<file path="src/rtl/store_check_responder.sv">
// rtl/store_check_responder.sv - store-bus responder that logs stores and decides pass/fail/timeout
//
// Purpose: sits on the core's store interface. Every store made while running is
// logged in a first-word-fall-through FIFO, and the test outcome is decided in
// hardware from the store stream.
//
// Optional feature: define STORECHK_TIMEOUT_EN to build the RUN-state timeout
// (fail_code 3). When it is undefined the block waits indefinitely for a deciding store.
//
// Ports:
//   clk, reset                   rising-edge clock, synchronous active-high reset
//   MemWrite, DataAdr, WriteData store strobe, byte address and data from the core
//   done, pass, fail             registered outcome flags
//   fail_code                    0 none, 1 bad address, 2 bad pass data, 3 timeout
//   fail_adr, fail_data          the store that caused the fail (0 on timeout)
//   cycle_count                  cycles spent in RUN, saturating, frozen once decided
//   log_rd_en                    pop the log head
//   log_valid, log_adr, log_data log head (first-word-fall-through)
//   log_overflow                 sticky, a store was dropped because the log was full
module store_check_responder #(
    parameter logic [31:0] PASS_ADDR      = 32'd100,
    parameter logic [31:0] PASS_DATA      = 32'd25,
    parameter logic [31:0] ALLOW_ADDR     = 32'd96,
    parameter int          TIMEOUT_CYCLES = 200,
    parameter int          LOG_DEPTH      = 8,
    parameter int          CNT_W          = 16
) (
    input  logic             clk,
    input  logic             reset,
    input  logic             MemWrite,
    input  logic [31:0]      DataAdr,
    input  logic [31:0]      WriteData,
    output logic             done,
    output logic             pass,
    output logic             fail,
    output logic [1:0]       fail_code,
    output logic [31:0]      fail_adr,
    output logic [31:0]      fail_data,
    output logic [CNT_W-1:0] cycle_count,
    input  logic             log_rd_en,
    output logic             log_valid,
    output logic [31:0]      log_adr,
    output logic [31:0]      log_data,
    output logic             log_overflow
);

    localparam int AW = $clog2(LOG_DEPTH);
    localparam logic [AW:0]      DEPTH_V  = (AW+1)'(LOG_DEPTH);
    localparam logic [CNT_W-1:0] TO_LIMIT = CNT_W'(TIMEOUT_CYCLES - 1);
`ifdef STORECHK_TIMEOUT_EN
    localparam bit TO_EN = 1'b1;
`else
    localparam bit TO_EN = 1'b0;
`endif

    typedef enum logic [1:0] {ST_RUN, ST_PASS, ST_FAIL} state_t;

    state_t      state, state_nx;
    logic [1:0]  code_nx;
    logic [31:0] fadr_nx, fdata_nx;
    logic        timeout_hit;

    // With the feature disabled TO_EN is a constant 0 and the comparator folds away.
    assign timeout_hit = TO_EN && (cycle_count == TO_LIMIT);

    always_comb begin
        state_nx = state;
        code_nx  = fail_code;
        fadr_nx  = fail_adr;
        fdata_nx = fail_data;
        if (state == ST_RUN) begin
            if (MemWrite && DataAdr == PASS_ADDR) begin
                if (WriteData == PASS_DATA) begin
                    state_nx = ST_PASS;
                end else begin
                    state_nx = ST_FAIL;
                    code_nx  = 2'd2;
                    fadr_nx  = DataAdr;
                    fdata_nx = WriteData;
                end
            end else if (MemWrite && DataAdr != ALLOW_ADDR) begin
                state_nx = ST_FAIL;
                code_nx  = 2'd1;
                fadr_nx  = DataAdr;
                fdata_nx = WriteData;
            end else if (timeout_hit) begin
                // Reached only when no store decided this edge: stores beat the timeout.
                state_nx = ST_FAIL;
                code_nx  = 2'd3;
                fadr_nx  = 32'd0;
                fdata_nx = 32'd0;
            end
        end
    end

    always_ff @(posedge clk) begin
        if (reset) begin
            state       <= ST_RUN;
            fail_code   <= 2'd0;
            fail_adr    <= 32'd0;
            fail_data   <= 32'd0;
            cycle_count <= '0;
        end else begin
            state     <= state_nx;
            fail_code <= code_nx;
            fail_adr  <= fadr_nx;
            fail_data <= fdata_nx;
            // The deciding edge does not count, so a timeout freezes at TIMEOUT_CYCLES-1.
            if (state == ST_RUN && state_nx == ST_RUN && cycle_count != '1)
                cycle_count <= cycle_count + 1'b1;
        end
    end

    assign pass = (state == ST_PASS);
    assign fail = (state == ST_FAIL);
    assign done = pass | fail;

    // Store log
    logic [AW:0]  wp, rp;
    logic [63:0]  mem [LOG_DEPTH];
    logic         full, push, pop, push_ok;

    assign log_valid = (wp != rp);
    assign full      = ((wp - rp) == DEPTH_V);
    assign pop       = log_rd_en && log_valid;
    assign push      = MemWrite && (state == ST_RUN);
    // A pop on the same edge frees the slot, so a full log still accepts the push.
    assign push_ok   = push && (!full || pop);

    always_ff @(posedge clk) begin
        if (reset) begin
            wp           <= '0;
            rp           <= '0;
            log_overflow <= 1'b0;
        end else begin
            if (push_ok) wp <= wp + 1'b1;
            if (pop)     rp <= rp + 1'b1;
            if (push && !push_ok) log_overflow <= 1'b1;
        end
    end

    always_ff @(posedge clk) begin
        if (push_ok) mem[wp[AW-1:0]] <= {DataAdr, WriteData};
    end

    assign log_adr  = mem[rp[AW-1:0]][63:32];
    assign log_data = mem[rp[AW-1:0]][31:0];

endmodule

</file>
<file path="config.mk">
export PLATFORM = ihp-sg13g2
export DESIGN_NAME = store_check_responder
export DESIGN_NICKNAME = d
export VERILOG_FILES = /design/src/rtl/store_check_responder.sv
export SDC_FILE = /design/constraint.sdc
export NUM_CORES = 1
export LEC_CHECK = 0
export BUFFER_PORTS_ARGS = -buffer_cell sg13g2_buf_2
export CAP_MARGIN = 10
export CORE_ASPECT_RATIO = 0.75
export CORE_MARGIN = 20
export CORE_UTILIZATION = 56
export DETAILED_ROUTE_END_ITERATION = 12
export PLACE_DENSITY = 0.76
export SYNTH_ARGS = -nofsm -noshare
export SYNTH_HDL_FRONTEND = slang
export SYNTH_SLANG_ARGS = --single-unit
</file>
<file path="constraint.sdc">
create_clock -name clk -period 1.9 [get_ports clk]
set_input_delay 0.285 -clock clk [delete_from_list [all_inputs] [get_ports clk]]
set_output_delay 0.285 -clock clk [all_outputs]
set_load 0.03 [all_outputs]
</file>
== After elaboration in Yosys (flattened, before gate mapping) ==
Memories as Yosys holds them, arrays and structs flattened. A register that Yosys moved wholly into a read port is not among the register bits.
Cells that the tools add are included.

* Register bits: 93
* Bits in latches: 0
* Memory bits (writable): 512
* Bits in read-only memories: 0
* Input bits: 68
* Output and inout port bits: 151
* Logic and storage cells: 55
* Memories: 1

* Add/subtract/negate cells: 4
* Multiply operators: 0
* Div/mod/pow operators: 0
* Magnitude comparators: 0
* Equality and inequality tests: 9
* Shift-type cells: 0
* Muxes and demuxes: 17
* Bitwise operators: 1
* Reduce and logical (&&, ||, !) cells: 15

{| class="wikitable"
|+ Memories
! memory !! depth !! bits a word !! rd ports !! clocked after memory_dff !! wr ports !! RTL line !! text
|-
| mem || 8 || 64 || 1 || 1 || 1 || 120 || <nowiki>logic [63:0] mem [LOG_DEPTH];</nowiki>
|}

{| class="wikitable"
|+ Operator list
! operator !! number
|-
| $mux 32 || 6
|-
| $eq 32x5->1 const B || 1
|-
| $eq 32x7->1 const B || 1
|-
| $ne 32x7->1 const B || 1
|-
| $add 16x1->16 const B || 1
|-
| $ne 16x16->1 const B || 1
|-
| $mux 2 || 7
|-
| $add 4x1->4 const B || 2
|-
| $logic_and 1x1->1 || 8
|-
| $mux 3 || 2
|-
| $eq 4x4->1 const B || 1
|-
| $logic_not 2->1 || 2
|-
| $ne 4x4->1 || 1
|-
| $sub 4x4->4 || 1
|-
| $reduce_and 3->1 || 1
|-
| $eq 2x1->1 const B || 1
|-
| $eq 2x2->1 const B || 1
|-
| $logic_not 1->1 || 2
|-
| $mux 1 || 2
|-
| $ne 2x2->1 const B || 1
|-
| $reduce_bool 2->1 || 1
|-
| $logic_or 1x1->1 || 1
|-
| $or 1x1->1 || 1
|}

== Depth between registers and ports, before layout ==
Gate-level depths: netlist of run 1.

* Depth after elaboration: 8
* Gate-level depth with buffers: 12
* Gate-level depth less buffers: 6

== Least setup slack after synthesis of run 1 ==
No wires, ideal clock.

* Path type: input to register
* Start point: input DataAdr[29]
* End point: register fail_adr[29]
* Setup time: 122 ps
* Data arrival time: 1560 ps
* Data required time: 1778 ps
* Setup slack: 218 ps
* Stages on the path: 11
* Path buffers: 5
* Cell sequence: buf_16 nor4_2 nand4_1 or4_1 buf_2 a22oi_1 buf_8 buf_16 buf_16 mux2_2 nor2b_1

* Word-level cells in the longest chain between the ends: 4
* Elaborated cells on any way between the ends: 10
* Classes of those cells: eq/ne (3); mux (3); reduce/logical (4)

{| class="wikitable"
|+ RTL lines
! item !! RTL line !! text
|-
| from (decl) || 31 || <nowiki>input logic [31:0] DataAdr,</nowiki>
|-
| $eq 32x7->1 / $ne 32x7->1 (equally long branches) || 72, 81 ||
|-
| $logic_and 1x1->1, on equally long branches || 72, 81 ||
|-
| $ne 2x2->1 (no source line) / $reduce_bool 2->1 (equally long branches) || -- ||
|-
| $reduce_and 3->1 (no source line) || -- ||
|-
| to (signal assigned) || 106 || <nowiki>fail_adr <= fadr_nx;</nowiki>
|-
| to (decl) || 37 || <nowiki>output logic [31:0] fail_adr,</nowiki>
|}

Parallel ways exist; a longest one is shown, timed or not. The select of a mux whose other input is x is not followed.
A chain may end at the register's enable or synchronous reset.

== Worst setup path after layout of run 1 ==
* Start point: register state[0]
* End point: memory mem[6][19]

* Word-level cells in the longest chain between the ends: 5

{| class="wikitable"
|+ RTL lines
! item !! RTL line !! text
|-
| from (decl) || 58 || <nowiki>state_t state, state_nx;</nowiki>
|-
| from (signal assigned) || 104 || <nowiki>state <= state_nx;</nowiki>
|-
| $logic_not 2->1 || 126 || <nowiki>assign push = MemWrite && (state == ST_RUN);</nowiki>
|-
| $logic_and 1x1->1 || 126 ||
|-
| $logic_and 1x1->1 || 128 || <nowiki>assign push_ok = push && (!full || pop);</nowiki>
|-
| $mux 1 || 143 || <nowiki>if (push_ok) mem[wp[AW-1:0]] <= {DataAdr, WriteData};</nowiki>
|-
| $mux 1 (implied by the code) || 143 ||
|-
| to (decl) || 120 ||
|}

No other way between the ends.

==> flow_summary.toml, run 1 <==
[status]
outcome = "finished with violations"
failed_checks = "fanout limit"

[sta]
fin_ws_ns = 0.113
setup_viol = 0
drv_fanout = 1
period_share_pct = 94.0
fmax_mhz = 560
worst_pin_slew_ns = 0.300
period_needed_ns = 1.79
max_slew_margin_pct = 88.0
whs_ns = 0.182
drv_slew = 0
hold_violations = 0
worst_clock_skew_ns = 0.00755

[setup_path]
worstPathMaxFanout = 8
crit_arrival_ns = 1.99
cp-start-kind = "register"
crit_type = "register to register"
end_kind = "register"
r2r_slack_ns = 0.11
crit_required_ns = 2.11

[clocking]
htree_num_levels = 4
cts_buffer_depth = 3
clk-insertion-delay-late_ns = 0.33
holdBufCountCts = 0
cts_setup_buffers = 0
root_buffer = "buf_16"
clock-sinks = 608
numCtsBuffers = 93
clk_pin_slew_ns = 0.02
cts_tree = "built"

[die]
taps = 0
start_util_pct = 57.2
rows = 68
die_h_um = 302
core_area_um2 = 89800
num_io_pins = 219
dieArea_um2 = 118000
fp.dieW_um = 390

[global_route]
grt_pass1_vias = 18200
antenna_found_initial = 0
grt_overflow_total = 0
grt_pass1_wl_um = 140000
grt_start_max_net_pins = 17
groute.usage.overall_pct = 10.2

[detailed_routing]
antenna_left = 0
avgRoutedWirePerCell_um = 32.7
metal3_length_um = 39500
vias_per_cell = 5.79
first_pass_iters = 4
drc = 0
dr_wl_metal4_um = 986
vias = 16500
drt_iter0_markers = 721
wl_um = 93100
wl_metal2_um = 52700

[layout]
layout.nets = 2910
area_growth_pct = 21.2
diodes = 0
final_cell_mix = "629 x mux2_1, 608 x dfrbpq_1, 608 x tiehi, 284 x buf_2, 185 x buf_1"
final_common_cell = "mux2_1"
final_util_pct = 69.4
drive_above_1_share_pct = 15.9

[synthesis]
yosysWarnings = 1
yosysSeqAreaShare_pct = 57.9
ys_types = 39
post_synth.cell_area_avg_um2 = 28.2
ys_seq_elements = 608
synth-main-ff-cell = "dfrbpq_1"
postSynthCellCount = 1824
syn_area_um2 = 51400

[place]
io_buffers = 218
finalWeightedCongestion = 0.520
hpwl_um = 71000
pre_cts_ws_ns = -0.161

[power]
ir_worst_vdd_v = 0.00962
power_density_nw_per_um2 = 604
total_leakage_power_nw = 2200

[min_path]
min_path_type = "primary input to register"

[run]
drv_cap = 0
## worst max-delay path: stages (launching register included)
cell and delay (ns):
dfrbpq_1 0.20, nor2_2 0.11, nand2_1 0.16, a21oi_2 0.14, nand2b_1 0.16, nor3_1 0.17
buf_2 0.20, buf_1 0.29, mux2_1 0.23
## worst paths after layout
path | depth (start not counted) | to | start
hold / removal | 2 | mem[2][25] | WriteData[25]
setup / recovery | 8 | mem[6][19] | state[0]
setup reg to reg | 8 | mem[6][19] | state[0]
hold reg to reg | 2 | fail_data[5] | fail_data[5]
## sequential cells by signal, summed over array words and instances (netlist names), 2 cells and up, named ones only
signal and count:
fail_adr 32, rp 4, wp 4, state 2
mem 512, fail_data 32, fail_code 2, cycle_count 16
## logic make-up (layout without fill, tap and decap cells)
family / count (synthesis) / count (layout) / share of synthesized area [%]
AO/OA/AOI/OAI: 37 / 37 / 0.741
XOR/XNOR: 14 / 14 / 0.395
other: 1 / 608 / 0.0141
multiplexers: 766 / 766 / 32.0
flip-flops: 608 / 608 / 57.9
buffers and inverters: 217 / 630 / 5.47
AND/OR/NAND/NOR: 181 / 181 / 3.40
## cell usage after synthesis, types with 7 or more instances
cell | n | area share, %
a21oi_1 | 17 | 0.30
buf_1 | 66 | 0.93
buf_16 | 7 | 0.62
buf_2 | 50 | 0.88
buf_4 | 37 | 1.0
buf_8 | 39 | 1.8
dfrbpq_1 | 608 | 58
inv_1 | 17 | 0.18
mux2_1 | 629 | 22
mux2_2 | 9 | 0.35
mux4_1 | 128 | 9.5
nand2_1 | 16 | 0.23
nand3_1 | 12 | 0.21
nand4_1 | 9 | 0.19
nor2_1 | 23 | 0.32
nor2b_1 | 67 | 1.2
nor3_1 | 12 | 0.21
nor4_1 | 10 | 0.21
o21ai_1 | 9 | 0.16
or3_1 | 7 | 0.17
xnor2_1 | 10 | 0.28
## metal layers
metal | share of wire (%) | track usage (%)
Metal2 | 57 | 26.0
Metal3 | 42 | 15.7
Metal4 | 1.1 | 0.102
Metal5 | 0 | 0
## final cells by class
type	instances	area (um^2)
inverters	17	92.5
fillers	3713	27500
repair buffers	516	4820
clock buffers	97	4400
tie cells	608	4410
multi-input cells	998	18800
flip-flops and latches	608	29800
## repair_timing
item                                    in CTS  in global routing
gates resized for setup                      2                 15
endpoints found under the setup margin       8                 31
pin swaps                                    0                  0
## power breakdown
group          internal [mW]  switching [mW]
sequential              20.3           0.763
clock                   7.41            3.76
combinational           2.98            2.49
total                   30.6            7.02
## metrics by stage
step                      setup TNS, ns  area, um^2  total power, mW  cells
after floorplan                       0       55800             25.0   2431
after global placement            -4.91       57900             26.5   2747
after detailed placement          -8.76       57900             26.6   2747
after CTS                             0       62300             37.8   2844
after global routing          -0.000742       62300             38.7   2844
final                                 0       62300             37.7   2844
No activity file was read; power rests on OpenSTA's default activity.
==> inputs of run 2 (changes only) <==
--- a/config.mk
+++ b/config.mk
@@ -8,8 +8,9 @@
 export BUFFER_PORTS_ARGS = -buffer_cell sg13g2_buf_2
 export CAP_MARGIN = 10
 export CORE_ASPECT_RATIO = 0.75
-export CORE_MARGIN = 20
+export CORE_MARGIN = 30
 export CORE_UTILIZATION = 56
+export CTS_CLUSTER_SIZE = 8
 export DETAILED_ROUTE_END_ITERATION = 12
 export PLACE_DENSITY = 0.76
 export SYNTH_ARGS = -nofsm -noshare
==> run 2 against run 1 <==
Against the previous run: the run still ends with fanout limit unresolved; sequential cell count unchanged; power increased by 0.25%; sequential power about the same; largest cell class unchanged; die area up 12%; sequential share of layout area is 0.11 points lower; setup slack improved by 0.021 ns; utilization fell by 0.84 points; hold slack worse by 0.011 ns; non-clock buffer count is 9 lower.
==> flow_summary.toml, run 2 (synthesized netlist as in run 1, its figures left out) <==
[place]
finalWeightedCongestion = 0.508
hpwl_um = 73800
placed_cells = 2738
io_buffers = 218

[setup_path]
crit_type = "register to register"
worstPathMaxFanout = 8
end_kind = "register"
crit_required_ns = 2.11
cp-start-kind = "register"
crit_arrival_ns = 1.97

[layout]
layout.nets = 2901
final_util_pct = 68.5
final_cell_mix = "629 x mux2_1, 608 x tiehi, 606 x dfrbpq_1, 283 x buf_2, 163 x buf_1"
drive_above_1_share_pct = 16.4
fillCellCount = 3769
final_common_cell = "mux2_1"
final_cells = 2835
largest_reg_flops = 512
diodes = 0
area_growth_pct = 21.5

[status]
failed_checks = "fanout limit"
outcome = "finished with violations"

[min_path]
min_path_type = "primary input to register"

[detailed_routing]
wl_um = 97200
vias = 16500
antenna_left = 0
first_pass_iters = 5
metal3_length_um = 40700
drc = 0
vias_per_cell = 5.82
dr_wl_metal4_um = 1050
wl_metal2_um = 55400
drt_iter0_markers = 641
avgRoutedWirePerCell_um = 34.3

[die]
fp.dieW_um = 410
dieArea_um2 = 132000
start_util_pct = 56.4
num_io_pins = 219
rows = 69
die_h_um = 322
taps = 0
core_area_um2 = 91100

[global_route]
grt_pass1_vias = 18500
antenna_found_initial = 1
grt_start_max_net_pins = 17
groute.usage.overall_pct = 9.47
grt_overflow_total = 0
grt_pass1_wl_um = 145000

[clocking]
cts_buffer_depth = 3
root_buffer = "buf_16"
clk_pin_slew_ns = 0.02
cts_tree = "built"
numCtsBuffers = 93
clock-sinks = 608
htree_num_levels = 4
cts_setup_buffers = 0
ctsResizeCount = 7
clk-insertion-delay-late_ns = 0.33
holdBufCountCts = 0

[power]
switching_share_pct = 18.7
p_seq_share_pct = 55.7
clkPwrFrac_pct = 29.6
power_density_nw_per_um2 = 604
p_int_mw = 30.7
p_comb_share_pct = 14.6
power.switching_mw = 7.07
total_leakage_power_nw = 2290
ir_worst_vdd_v = 0.00962

[sta]
max_slew_margin_pct = 87.7
hold_violations = 0
worst_clock_skew_ns = 0.00538
whs_ns = 0.170
fmax_mhz = 566
period_share_pct = 93.0
period_needed_ns = 1.77
setup_viol = 0
drv_fanout = 1
drv_slew = 0
worst_pin_slew_ns = 0.309

[run]
drv_cap = 0
run 2: changes by cell type in the layout (fill, tap and decap cells not counted), sizes merged:
cell | before | now
buf | 613 | 604
run 2: area by class of cell:
cell class                 instances  area (um^2)  share of cell area, %
clock buffer                      97         4400                   7.04
inverter                          17         92.5                  0.148
multi-input combinational        998        18800                   30.1
sequential                       608        29800                   47.7
tie                              608         4410                   7.06
timing repair buffer             507         4970                   7.96
run 2: path summary, 6_finish.rpt:
check	depth (start not counted)	startpoint	slack, ns	end
hold reg to reg	2	fail_data[5]	0.31	fail_data[5]
setup / recovery	8	wp[1]	0.13	mem[0][12]
hold / removal	2	DataAdr[20]	0.17	mem[0][52]
setup reg to reg	8	wp[1]	0.13	mem[0][12]
run 2: routing by layer:
layer | track usage [%] | share of wire [%] | vias up
Metal1 | - | - | 8641
Metal2 | 24.1 | 57 | 7712
Metal3 | 14.7 | 42 | 143
Metal4 | 0.0543 | 1.1 | 0
Metal5 | 0 | 0 | -
run 2: power groups by stage:
stage | combinational, mW | clock (mW) | sequential [mW]
3_3_place_gp | 5.46 | 0 | 21.1
2_1_floorplan | 4.04 | 0 | 20.9
4_1_cts | 5.60 | 11.2 | 21.0
3_5_place_dp | 5.54 | 0 | 21.2
6_report | 5.53 | 11.2 | 21.0
5_1_grt | 5.94 | 11.7 | 21.2
run 2: through the flow:
step	setup WS [ns]	power [mW]	cell area (um^2)	TNS, ns
floorplan	0.218	25.0	55800	0
detailed placement	-0.244	26.7	58000	-13.95
global placement	-0.236	26.5	58000	-13.86
CTS	0.00778	37.9	62400	0
finish	0.134	37.8	62500	0
global route	-0.000129	38.8	62500	-0.000129
run 2: critical path: stages (launching register included):
cell	delay (ns)
dfrbpq_1	0.28
xnor2_1	0.13
and3_1	0.11
a21oi_2	0.10
nand2b_1	0.13
nor3_1	0.26
buf_4	0.26
buf_4	0.18
mux2_1	0.18
==> inputs of run 3 (changes only) <==
--- a/config.mk
+++ b/config.mk
@@ -7,7 +7,7 @@
 export LEC_CHECK = 0
 export BUFFER_PORTS_ARGS = -buffer_cell sg13g2_buf_2
 export CAP_MARGIN = 10
-export CORE_ASPECT_RATIO = 0.75
+export CORE_ASPECT_RATIO = 2
 export CORE_MARGIN = 30
 export CORE_UTILIZATION = 56
 export CTS_CLUSTER_SIZE = 8
==> run 3 against run 2 <==
Against the previous run: clock power is essentially flat; combinational power grew 2%; non-clock buffer count grew 30; final area grew 0.35%; fmax shrank 2.3%; routed wire length grew 5.3%; the run still ends with fanout limit unresolved; via count grew 2.8%; register-to-register slack lost 0.04 ns; clock-buffer cell count is the same.
==> flow_summary.toml, run 3 (synthesized netlist as in run 1, its figures left out) <==
[status]
outcome = "finished with violations"
failed_checks = "fanout limit"

[setup_path]
end_kind = "register"
crit_type = "register to register"
crit_required_ns = 2.11
crit_arrival_ns = 2.02
worstPathMaxFanout = 8
r2r_cells = 9
regToRegEndpoint = "mem[2][27]"
cp-start-kind = "register"
crit_end = "mem[2][27]"
r2r_slack_ns = 0.09
cp-startpoint = "wp[0]"
r2r-start = "wp[0]"

[global_route]
grt_pass1_vias = 18700
grt_overflow_total = 0
grt_start_max_net_pins = 17
grt_pass1_wl_um = 151000
antenna_found_initial = 0
groute.usage.overall_pct = 9.91

[layout]
diodes = 0
largest_reg_flops = 512
final_util_pct = 68.7
layout.nets = 2931
drive_above_1_share_pct = 16.5
area_growth_pct = 21.9
final_cell_mix = "627 x mux2_1, 608 x tiehi, 607 x dfrbpq_1, 283 x buf_2, 189 x buf_1"
final_common_cell = "mux2_1"
fin_area_um2 = 62700

[power]
p_int_mw = 30.7
power.switching_mw = 7.23
ir_worst_vdd_v = 0.0132
power_density_nw_per_um2 = 605
switching_share_pct = 19.1
clkPwrFrac_pct = 29.6
p_seq_share_pct = 55.5
total_leakage_power_nw = 2270
p_comb_share_pct = 14.9

[sta]
period_share_pct = 95.1
worst_pin_slew_ns = 0.318
fin_ws_ns = 0.0925
drv_slew = 0
period_needed_ns = 1.81
max_slew_margin_pct = 87.3
whs_ns = 0.147
tns_ns = 0
hold_violations = 0
fmax_mhz = 553
setup_viol = 0
worst_clock_skew_ns = 0.0125
drv_fanout = 1

[clocking]
numCtsBuffers = 93
clock-sinks = 608
cts_tree = "built"
clk-insertion-delay-late_ns = 0.33
clk_pin_slew_ns = 0.02
holdBufCountCts = 0
htree_num_levels = 4
cts_buffer_depth = 3
root_buffer = "buf_16"

[detailed_routing]
vias = 17000
wl_um = 102000
drc = 0
drt_iter0_markers = 735
dr_wl_metal4_um = 1200
avgRoutedWirePerCell_um = 35.7
first_pass_iters = 5
wl_metal2_um = 60400
vias_per_cell = 5.92
metal3_length_um = 40700
antenna_left = 0

[die]
fp.dieW_um = 274
rows = 113
taps = 0
core_area_um2 = 91200
die_h_um = 488
num_io_pins = 219
start_util_pct = 56.3
dieArea_um2 = 134000

[place]
finalWeightedCongestion = 0.550
pre_cts_ws_ns = -0.541
hpwl_um = 78900
io_buffers = 218
place_area_um2 = 58100

[min_path]
min_path_type = "primary input to register"
worstHoldStart = "reset"

[run]
drv_cap = 0
## run 3: how the worst min path moves through the flow
stage                   end  slack, ns  cells after the start
3_5_place_dp   log_overflow       0.29                      2
4_1_cts          mem[5][16]       0.09                      2
3_3_place_gp   log_overflow       0.29                      2
5_1_grt          mem[5][16]       0.08                      2
2_1_floorplan    mem[4][10]       0.30                      1
6_report              rp[0]       0.15                      2
## run 3: final cells by class
cell class	instances	area (um^2)
fill	3804	28600
clock buffer	97	4400
tie	608	4410
sequential	608	29800
inverter	17	92.5
timing repair buffer	537	5160
multi-input combinational	998	18800
## run 3: what timing repair did
| item | 4_1_cts | 5_1_grt |
|---|---|---|
| setup buffers | 0 | 6 |
| pin swaps | 1 | 0 |
| gates resized for setup | 14 | 15 |
| endpoints found under the setup margin | 127 | 93 |
## run 3: layer usage
layer	part of all wire [%]	global-route usage, %	up-vias
Metal5	0	0	-
Metal4	1.2	0.160	0
Metal3	40	14.0	179
Metal2	59	26.9	8033
Metal1	-	-	8738
## run 3: critical path, stage by stage, from the launching register on
cell and delay, ns:
dfrbpq_1 0.23, xnor2_1 0.13, and3_1 0.11, a21oi_2 0.13, nand2b_1 0.19, nor3_1 0.20
buf_4 0.20, buf_8 0.11, buf_2 0.17, mux2_1 0.20
## run 3: through the flow
stage                     std cells  power (mW)
after floorplan                2431        25.0
after global placement         2762        26.6
after detailed placement       2762        26.8
after CTS                      2859        38.0
after global routing           2865        39.0
final                          2865        37.9
## run 3: power by group through the flow
stage / logic (mW) / clock network (mW) / registers [mW]
3_5_place_dp: 5.65 / 0 / 21.2
6_report: 5.64 / 11.2 / 21.0
4_1_cts: 5.71 / 11.3 / 21.0
2_1_floorplan: 4.04 / 0 / 20.9
5_1_grt: 6.08 / 11.7 / 21.2
3_3_place_gp: 5.56 / 0 / 21.1
